### src/rtl/traffic_pkg.sv
// Shared types and constants for the intersection phase sequencer.
package traffic_pkg;

  // Width of the phase down-counter; every duration fits in 1..255 ticks.
  localparam int TMR_W = 8;

  // Sequencer phases, 3-bit encoded.
  typedef enum logic [2:0] {
    ST_NS_GREEN  = 3'd0,
    ST_NS_YELLOW = 3'd1,
    ST_ALLRED_A  = 3'd2,
    ST_EW_GREEN  = 3'd3,
    ST_EW_YELLOW = 3'd4,
    ST_ALLRED_B  = 3'd5,
    ST_WALK      = 3'd6,
    ST_FLASH     = 3'd7
  } phase_t;

  // Lamp drive patterns, {R,Y,G}.
  localparam logic [2:0] LAMP_R   = 3'b100;
  localparam logic [2:0] LAMP_Y   = 3'b010;
  localparam logic [2:0] LAMP_G   = 3'b001;
  localparam logic [2:0] LAMP_OFF = 3'b000;

endpackage

### src/rtl/phase_timer.sv
// Phase duration down-counter: loaded with (duration-1) on phase entry,
// counts 1 Hz ticks, and flags the terminal tick of the phase.
module phase_timer
  import traffic_pkg::*;
#(
  parameter logic [TMR_W-1:0] RST_VAL = '0
) (
  input  logic             clk_100MHz,
  input  logic             rst,
  input  logic             load,
  input  logic [TMR_W-1:0] load_val,
  input  logic             tick,
  output logic             done
);

  logic [TMR_W-1:0] count_reg;

  // Load takes priority; otherwise decrement on tick and park at zero.
  always_ff @(posedge clk_100MHz or posedge rst) begin
    if (rst) begin
      count_reg <= RST_VAL;
    end else if (load) begin
      count_reg <= load_val;
    end else if (tick && (count_reg != '0)) begin
      count_reg <= count_reg - 1'b1;
    end
  end

  // The phase ends on the tick that finds the counter already at zero.
  assign done = tick && (count_reg == '0);

endmodule

### src/rtl/traffic_phase_ctrl.sv
// Two-road intersection phase sequencer with pedestrian service and night flash.
// Lamp outputs are Moore, registered from the current phase.
module traffic_phase_ctrl
  import traffic_pkg::*;
#(
  parameter int T_GREEN_NS = 10,
  parameter int T_GREEN_EW = 6,
  parameter int T_YELLOW   = 3,
  parameter int T_ALLRED   = 1,
  parameter int T_WALK     = 8
) (
  input  logic       clk_100MHz,
  input  logic       rst,
  input  logic       tick,
  input  logic       ew_car,
  input  logic       ped_req,
  input  logic       flash,
  output logic [2:0] ns_light,
  output logic [2:0] ew_light,
  output logic       walk,
  output logic       ped_pending
);

  localparam logic [TMR_W-1:0] LD_GREEN_NS = TMR_W'(T_GREEN_NS - 1);
  localparam logic [TMR_W-1:0] LD_GREEN_EW = TMR_W'(T_GREEN_EW - 1);
  localparam logic [TMR_W-1:0] LD_YELLOW   = TMR_W'(T_YELLOW - 1);
  localparam logic [TMR_W-1:0] LD_ALLRED   = TMR_W'(T_ALLRED - 1);
  localparam logic [TMR_W-1:0] LD_WALK     = TMR_W'(T_WALK - 1);

  phase_t           state_reg, state_next;
  logic             timer_load, timer_done;
  logic [TMR_W-1:0] timer_val;
  logic             ped_reg, ped_next;
  logic             flash_on_reg, flash_on_next;
  logic [2:0]       ns_reg, ns_next, ew_reg, ew_next;
  logic             walk_reg, walk_next;

  phase_timer #(
    .RST_VAL (LD_ALLRED)
  ) u_timer (
    .clk_100MHz (clk_100MHz),
    .rst        (rst),
    .load       (timer_load),
    .load_val   (timer_val),
    .tick       (tick),
    .done       (timer_done)
  );

  // Next phase and timer reload on every phase change.
  always_comb begin
    state_next = state_reg;
    timer_val  = '0;
    case (state_reg)
      ST_NS_GREEN:  if (timer_done && (ew_car || ped_reg)) state_next = ST_NS_YELLOW;
      ST_NS_YELLOW: if (timer_done) state_next = ST_ALLRED_A;
      ST_ALLRED_A:  if (timer_done) state_next = flash ? ST_FLASH : ST_EW_GREEN;
      ST_EW_GREEN:  if (timer_done) state_next = ST_EW_YELLOW;
      ST_EW_YELLOW: if (timer_done) state_next = ST_ALLRED_B;
      ST_ALLRED_B: begin
        if (timer_done) begin
          if (flash)        state_next = ST_FLASH;
          else if (ped_reg) state_next = ST_WALK;
          else              state_next = ST_NS_GREEN;
        end
      end
      ST_WALK:      if (timer_done) state_next = ST_NS_GREEN;
      ST_FLASH:     if (tick && !flash) state_next = ST_ALLRED_B;
      default:      state_next = ST_ALLRED_B;
    endcase
    timer_load = (state_next != state_reg);
    case (state_next)
      ST_NS_GREEN:  timer_val = LD_GREEN_NS;
      ST_NS_YELLOW: timer_val = LD_YELLOW;
      ST_ALLRED_A:  timer_val = LD_ALLRED;
      ST_EW_GREEN:  timer_val = LD_GREEN_EW;
      ST_EW_YELLOW: timer_val = LD_YELLOW;
      ST_ALLRED_B:  timer_val = LD_ALLRED;
      ST_WALK:      timer_val = LD_WALK;
      default:      timer_val = '0;
    endcase
  end

  // Lamp decode of the current phase, pedestrian latch and flash blink phase.
  always_comb begin
    ns_next   = LAMP_R;
    ew_next   = LAMP_R;
    walk_next = 1'b0;
    case (state_reg)
      ST_NS_GREEN:  ns_next = LAMP_G;
      ST_NS_YELLOW: ns_next = LAMP_Y;
      ST_EW_GREEN:  ew_next = LAMP_G;
      ST_EW_YELLOW: ew_next = LAMP_Y;
      ST_WALK:      walk_next = 1'b1;
      ST_FLASH: begin
        ns_next = flash_on_reg ? LAMP_Y : LAMP_OFF;
        ew_next = flash_on_reg ? LAMP_R : LAMP_OFF;
      end
      default: begin
        ns_next = LAMP_R;
        ew_next = LAMP_R;
      end
    endcase
    // Entering WALK serves the request, even if the button is still pressed.
    if ((state_next == ST_WALK) && (state_reg != ST_WALK)) ped_next = 1'b0;
    else                                                   ped_next = ped_reg | ped_req;
    // Flash starts lit, then toggles on every tick while flashing.
    flash_on_next = flash_on_reg;
    if ((state_next == ST_FLASH) && (state_reg != ST_FLASH)) flash_on_next = 1'b1;
    else if ((state_reg == ST_FLASH) && tick)                flash_on_next = ~flash_on_reg;
  end

  // Phase, latch and lamp registers; reset parks in all-red clearance.
  always_ff @(posedge clk_100MHz or posedge rst) begin
    if (rst) begin
      state_reg    <= ST_ALLRED_B;
      ped_reg      <= 1'b0;
      flash_on_reg <= 1'b0;
      ns_reg       <= LAMP_R;
      ew_reg       <= LAMP_R;
      walk_reg     <= 1'b0;
    end else begin
      state_reg    <= state_next;
      ped_reg      <= ped_next;
      flash_on_reg <= flash_on_next;
      ns_reg       <= ns_next;
      ew_reg       <= ew_next;
      walk_reg     <= walk_next;
    end
  end

  assign ns_light    = ns_reg;
  assign ew_light    = ew_reg;
  assign walk        = walk_reg;
  assign ped_pending = ped_reg;

endmodule
### config.mk
export PLATFORM = ihp-sg13g2
export DESIGN_NAME = traffic_phase_ctrl
export DESIGN_NICKNAME = d
export VERILOG_FILES = /design/src/rtl/traffic_pkg.sv /design/src/rtl/phase_timer.sv /design/src/rtl/traffic_phase_ctrl.sv
export SDC_FILE = /design/constraint.sdc
export NUM_CORES = 1
export LEC_CHECK = 0
export ABC_AREA = 1
export BUFFER_PORTS_ARGS = -buffer_cell sg13g2_buf_4
export CAP_MARGIN = 20
export CORE_AREA = 30 30 95 98
export CTS_CLUSTER_DIAMETER = 50
export CTS_CLUSTER_SIZE = 7
export DETAILED_ROUTE_END_ITERATION = 16
export DIE_AREA = 0 0 125 128
export GPL_TIMING_DRIVEN = 0
export PLACE_DENSITY = 0.82
export SETUP_SLACK_MARGIN = 0.1
export SLEW_MARGIN = 25
export SYNTH_ARGS = -nofsm -noshare
export SYNTH_HDL_FRONTEND = slang
export SYNTH_SLANG_ARGS = --single-unit
export TNS_END_PERCENT = 50
### constraint.sdc
create_clock -name clk_100MHz -period 1.3 [get_ports clk_100MHz]
set_input_delay 0.26 -clock clk_100MHz [delete_from_list [all_inputs] [get_ports clk_100MHz]]
set_output_delay 0.26 -clock clk_100MHz [all_outputs]
set_load 0.02 [all_outputs]
==> results of run 1 <==
worst register-to-register path, delay by kind of cell, from the launching register on:
family | cells | stage delay (ps)
buffers and inverters | 13 | 860
DFF | 1 | 200
and+or+nand+nor | 6 | 360
AOI/OAI and AO/OA | 1 | 60
where the power goes:
part	switching, mW	internal, mW	total (mW)
combinational	0.982	0.810	1.79
clock	0.143	0.102	0.245
sequential	0.112	1.18	1.29
metrics by stage:
| stage | setup slack, ps | area (µm²) | hold slack (ps) | util (%) | TNS (ps) |
|---|---|---|---|---|---|
| global route | -388 | 2930 | 217 | 70.8 | -2980 |
| finish | -284 | 2930 | 241 | 70.8 | -1860 |
| global placement | -271 | 2290 | 287 | 55.4 | -1480 |
| CTS | -170 | 2820 | 220 | 68.2 | -961 |
| floorplan | -77.9 | 2100 | 271 | - | -208 |
| detailed placement | -339 | 2310 | 286 | 55.9 | -2250 |
cell families after synthesis:
logic type	synth area share (%)
simple gates	34.3
buf+inv	7.65
flops	47.0
compound gates	8.95
xor+xnor	2.09
layer usage:
layer	up-vias	GRT usage (%)
Metal2	584	13.4
Metal5	-	0
Metal1	653	-
Metal3	68	5.48
Metal4	0	0.0589
how the worst max path moves through the flow:
stage	slack, ps	cells after the start	startpoint	endpoint
5_1_grt	-390	15	u_timer.count_reg[1]	u_timer.count_reg[0]
6_report	-280	20	u_timer.count_reg[1]	u_timer.count_reg[3]
3_5_place_dp	-340	13	u_timer.count_reg[0]	u_timer.count_reg[0]
4_1_cts	-170	20	u_timer.count_reg[0]	u_timer.count_reg[3]
2_1_floorplan	-80	13	u_timer.count_reg[1]	u_timer.count_reg[0]
3_3_place_gp	-270	13	u_timer.count_reg[0]	u_timer.count_reg[0]
cell type report:
cell class	instances	share of cell area (%)
Clock buffer	8	2.29
Inverter	29	5.89
Multi-Input combinational cell	108	36.6
Sequential cell	20	33.8
Timing Repair Buffer	66	21.4
placed cells by master (no fill, tap or decap), types with 6 or more instances in the layout:
cell type	Yosys	layout
nor2_1	18	13
buf_2	0	8
nand2_2	7	22
buf_1	0	49
inv_2	1	8
inv_1	28	21
nand3_1	9	9
dfrbpq_2	0	6
nand2_1	35	20
a21oi_1	10	6
dfrbpq_1	20	14
buf_4	0	15
nor2_2	4	9
what timing repair did:
item,4_1_cts,5_1_grt
resized for setup,24,15
pin swaps,19,16
setup endpoints to repair,10,12
setup buffers,42,8
hold endpoints to repair,0,0
==> key figures, run 1 <==
Clock network
  – Reg clk slew, reported paths: 70 ps
  – CTS tree: built
  – Clock sink count: 20
  – Cts hold-fix bufs: 0
  – Root Driver: buf_2
  – Htree depth: 2
  – Maximum clock insertion buffer count: 2
  – TritonCTS Buffers: 5
  – Worst-Skew Late Latency: around 200 ps

Timing
  – Setup violators final: 10
  – Final Slew Violations: 0
  – F_max: between 600 and 700 MHz
  – Minimum clock period after layout: 1580 ps
  – Worst slew pin tran: 227 ps
  – Relative slew margins: 91.0%
  – Setup Skew: 12.3 ps
  – Hold Vio Cnt, Final: 0
  – Min setup slack post-route: -284 ps
  – Max-fanout violation count: 0
  – RSZ-0062 raised after global routing: true
  – Final worst-path cycle share: 122%

Detailed routing
  – WL Metal4: approximately 420 µm
  – Drt wl/cell: between 20 and 25 µm
  – Post-route DRC: 0
  – Metal3 wire length: 1910 µm
  – Routed Wire Length: between 5000 and 6000 µm
  – Top sig layer: Metal4
  – Final ANT Viol Nets: 0
  – 1st-iter DRT viols: 151
  – Metal2 WL: 2810 µm
  – Detailed Routing Iterations Pass 1: 4
  – Vias: 1,305
  – Vias per cell: ~5.6

Place
  – Placed cells: 173
  – Port Buffers: 13
  – DPL Wire Length: roughly 3000 µm
  – GPL Wtd Cong: 0.488

Power and ir drop
  – Pwr dens: 1140 nW/µm²
  – Leakage Power: 98.1 nW
  – Peak VDD IR: around 20,000 µV
  – Final Total Pwr: roughly 3.3 mW

Synthesis
  – Syn Inst Count: around 160
  – Synth cell count leaders: nand2_1 (35), inv_1 (28), dfrbpq_1 (20)
  – Post-Syn Area: approximately 2100 µm²
  – Yosys reg bits: 20
  – Top_reg_cell synth: dfrbpq_1
  – Unique masters post-synth: 21
  – Synth Net Count: 163
  – Yosys top cell by area: dfrbpq_1
  – Area contributors post-synth: dfrbpq_1 (47%), nand2_1 (12%), inv_1 (7.3%)
  – Count leader, synth: nand2_1
  – Sequential share of the synthesized area: between 40% and 50%
  – Yosys warning total: 1
  – Area share of the leading cell type in the synthesized netlist: 47.0%
  – Syn Area/Cell: 13.3 µm²

Critical path
  – Critical path arrival: between 1500 and 2000 ps
  – Worst-path maximum fanout: 2
  – CP Class: flip-flop to flip-flop
  – Slowest CP cell: dfrbpq_2
  – Worst-path cell chain: nor2_2 -> buf_1 -> buf_1 -> buf_1 -> buf_1 -> buf_1 -> buf_1 -> buf_1 -> buf_1 -> buf_1 -> buf_1 -> buf_1 -> buf_1 -> buf_2 -> a21oi_2 -> nand2b_1 -> nand3_1 -> nand2_1 -> nand2_2 -> nand2_2
  – Buf/Inv on CP: 13
  – Nature of the critical path endpoint: flip-flop
  – CP dominant cell by count: buf_1
  – R2R cell count: 20
  – CP Launch Type: flip-flop
  – Crit path required time: between 1000 and 1500 ps
  – Origin of the critical flop-to-flop path: u_timer.count_reg[1]
  – Worst stage delay on the critical path: 200 ps
  – Top delay family on crit path: buffers and inverters
  – Reg-to-reg slack, setup: -280 ps
  – RR Endpoint: u_timer.count_reg[3]

Global routing
  – Initial antenna violation count: 0
  – Total track usage: approximately 4.5%
  – Gr ovfl total: 0
  – Largest net degree at the start of global routing: 9
  – First-pass GRT wire length: between 7000 and 8000 µm
  – Vias in the first global route: approximately 1,300

Die
  – Starting Density: around half
  – Site Rows: 17
  – Die height: 128 µm
  – Number of tapcells: 0
  – Die area: 16,000 µm²
  – Core area: about 4100 µm²
  – Io pins: 14
  – Die W: around 130 µm

Layout
  – # diodes: 0
  – Fill count: roughly 190
  – Reg area: approximately 990 µm²
  – Max reg flops: 8
  – Fin nets: between 200 and 250
  – Fraction of layout cells with a size suffix above 1: roughly a third
  – Non-filler instance count after layout: ~230
  – Multi-input logic area: 1070 µm²
  – Layout area overhead: 40.3%

Min path
  – Hold endpoint: u_timer.count_reg[7]
  – Hold_sp: tick
  – Worst Hold Class: input pin to flip-flop
  – Hold path depth: 2

Job
  – Max-cap violations: 0

Status
  – Outcome: finished with violations
  – Failing checks: setup timing
(Power assumes the default switching activity.)
==> run 2, diff against run 1 <==
--- a/config.mk
+++ b/config.mk
@@ -8,13 +8,13 @@
 export ABC_AREA = 1
 export BUFFER_PORTS_ARGS = -buffer_cell sg13g2_buf_4
 export CAP_MARGIN = 20
-export CORE_AREA = 30 30 95 98
+export CORE_AREA = 30 30 94 97
 export CTS_CLUSTER_DIAMETER = 50
 export CTS_CLUSTER_SIZE = 7
 export DETAILED_ROUTE_END_ITERATION = 16
-export DIE_AREA = 0 0 125 128
+export DIE_AREA = 0 0 124 127
 export GPL_TIMING_DRIVEN = 0
-export PLACE_DENSITY = 0.82
+export PLACE_DENSITY = 0.81
 export SETUP_SLACK_MARGIN = 0.1
 export SLEW_MARGIN = 25
 export SYNTH_ARGS = -nofsm -noshare
==> constraint.sdc (replaced) <==
create_clock -name clk_100MHz -period 1.6 [get_ports clk_100MHz]
set_input_delay 0.32 -clock clk_100MHz [delete_from_list [all_inputs] [get_ports clk_100MHz]]
set_output_delay 0.32 -clock clk_100MHz [all_outputs]
set_load 0.02 [all_outputs]
==> key figures, run 2 (synthesized netlist as in run 1, its figures left out) <==
Status
  – Outcome: finished, final reports clean

Min path
  – Worst Hold Class: flip-flop to flip-flop
  – Hold_sp: u_timer.count_reg[3]

Timing
  – Max-fanout violation count: 0 (unchanged)
  – Relative slew margins: 90.9% (about the same)
  – Final Slew Violations: 0 (unchanged)
  – Hold Vio Cnt, Final: 0 (unchanged)
  – Fin Setup TNS: 0 ps (+1860 ps)
  – Min setup slack post-route: 81.2 ps (+365 ps)
  – Worst slew pin tran: 229 ps (+2.27 ps)
  – RSZ-0062 raised after global routing: true
  – Setup violators final: 0 (-10)
  – F_max: 658 MHz (+4.3%)
  – Minimum clock period after layout: 1520 ps (-65.1 ps)
  – Final worst-path cycle share: 94.9% (-27 points)
  – Setup Skew: 13.4 ps (+1.13 ps)

Power and ir drop
  – Pwr dens: 908 nW/µm² (-20%)
  – Leakage Power: 104 nW (+6.1%)
  – Peak VDD IR: 6820 µV (-67%)
  – Final Total Pwr: 2.37 mW (-29%)

Die
  – Core area: 4070 µm² (-1.5%)
  – Io pins: 14 (unchanged)
  – Die height: 127 µm (-0.78%)
  – Die W: 124 µm (-0.80%)
  – Site Rows: 17 (unchanged)
  – Starting Density: 51.2% (+0.76 points)
  – Number of tapcells: 0 (unchanged)
  – Die area: 15,700 µm² (-1.6%)

Place
  – Placed cell area: 2300 µm² (-0.63%)
  – GPL Wtd Cong: 0.490 (+0.41%)
  – Port Buffers: 13 (unchanged)
  – Worst slack at placement: -53.4 ps (+286 ps)
  – DPL Wire Length: 2950 µm (-2.9%)

Layout
  – Layout area overhead: 25.0%
  – Fill count: 223 (+21%)
  – Most frequent cells in the layout: inv_1 (23), nand2_1 (23), nand2_2 (19), dfrbpq_1 (16), buf_1 (16)
  – Reg area: 987 µm² (-0.37%)
  – # diodes: 0 (unchanged)
  – Max reg flops: 8 (unchanged)
  – Multi-input logic area: 1040 µm² (-2.5%)
  – Fraction of layout cells with a size suffix above 1: 34.4% (-0.27 points)
  – Final instance area: 2610 µm² (-11%)
  – Fin nets: 203 (-14%)

Global routing
  – Total track usage: 3.48% (-0.98 points)
  – Initial antenna violation count: 0 (unchanged)
  – First-pass GRT wire length: 6250 µm (-21%)
  – Gr ovfl total: 0 (unchanged)
  – Largest net degree at the start of global routing: 9 (unchanged)
  – Vias in the first global route: 1,045 (-17%)

Detailed routing
  – Final ANT Viol Nets: 0 (unchanged)
  – Drt wl/cell: 21.0 µm (-5.4%)
  – Detailed Routing Iterations Pass 1: 4 (unchanged)
  – Routed Wire Length: 4100 µm (-20%)
  – 1st-iter DRT viols: 99 (-34%)
  – Post-route DRC: 0 (unchanged)
  – Vias per cell: 5.70 (+0.94%)
  – Vias: 1,112 (-15%)

Critical path
  – Critical path arrival: 1600 ps (-70 ps)
  – Crit path required time: 1680 ps (+290 ps)
  – Buf/Inv on CP: 4 (-9)
  – Worst-path cell chain: nor2_2 -> nand3_1 -> buf_1 -> nor3_2 -> buf_8 -> nand2_2 -> nand2_2 -> nand2_2 -> nand2_2 -> nand2_2 -> nand2_2 -> buf_1 -> buf_1 -> nand3_1 -> nand2_1 -> nand2_1 -> nand2_1
  – CP dominant cell by count: nand2_2
  – Slowest CP cell: dfrbpq_2
  – Worst-path maximum fanout: 6 (+4)
  – Top delay family on crit path: simple AND/OR/NAND/NOR gates
  – Nature of the critical path endpoint: flip-flop
  – Crit path launch: u_timer.count_reg[1]
  – CP Class: flip-flop to flip-flop
  – Worst stage delay on the critical path: 200 ps (about the same)
  – Origin of the critical flop-to-flop path: u_timer.count_reg[1]
  – CP Launch Type: flip-flop

Clock network
  – TritonCTS Buffers: 5 (unchanged)
  – Maximum clock insertion buffer count: 2 (unchanged)
  – Root Driver: buf_2
  – CTS tree: built
  – Worst-Skew Late Latency: 200 ps (about the same)
  – Reg clk slew, reported paths: 60 ps (about the same)
  – Cts hold-fix bufs: 0 (unchanged)
  – Clock sink count: 20 (unchanged)
  – Htree depth: 2 (unchanged)

Job
  – Max-cap violations: 0 (unchanged)
run 2: worst paths after layout:
| check | end | slack [ps] | cells after the start |
|---|---|---|---|
| worst max-delay path | u_timer.count_reg[3] | 80 | 17 |
| worst min-delay path | u_timer.count_reg[3] | 310 | 2 |
| worst max register to register | u_timer.count_reg[3] | 80 | 17 |
| worst min register to register | u_timer.count_reg[3] | 310 | 2 |
| max in group asynchronous | u_timer.count_reg[0] | 960 | 3 |
| min in group asynchronous | u_timer.count_reg[6] | 500 | 3 |
run 2: power breakdown:
part	switching [mW]	internal, mW
sequential	0.0872	0.952
combinational	0.679	0.481
clock	0.106	0.0623
run 2: through the flow:
| stage | hold slack [ps] | utilization, % | cells |
|---|---|---|---|
| floorplan | 271 | - | 157 |
| global placement | 287 | 55.9 | 170 |
| detailed placement | 295 | 56.4 | 173 |
| CTS | 303 | 60.4 | 186 |
| global route | 298 | 64.1 | 195 |
| finish | 307 | 64.1 | 195 |
run 2: cell type report:
cell class	count	area share, %
clock buffer	5	1.74
sequential	20	37.8
inverter	29	6.61
timing repair buffer	33	13.8
multi-input combinational	108	40.0
run 2: tightest hold or removal path, stage by stage, from the launching register on:
cell,delay (ps)
dfrbpq_1,190
nand2_1,40
nand2_1,50
run 2: repair_timing:
item	CTS	global route
setup buffers	8	9
pin swaps	7	12
gates cloned	0	0
resized for setup	10	23
setup endpoints to repair	9	8
run 2: metal layers:
layer	up-vias	routed length [µm]	global-route usage [%]
Metal5	-	4	0
Metal4	2	199	0
Metal3	37	1630	4.90
Metal2	487	2260	9.65
Metal1	586	-	-
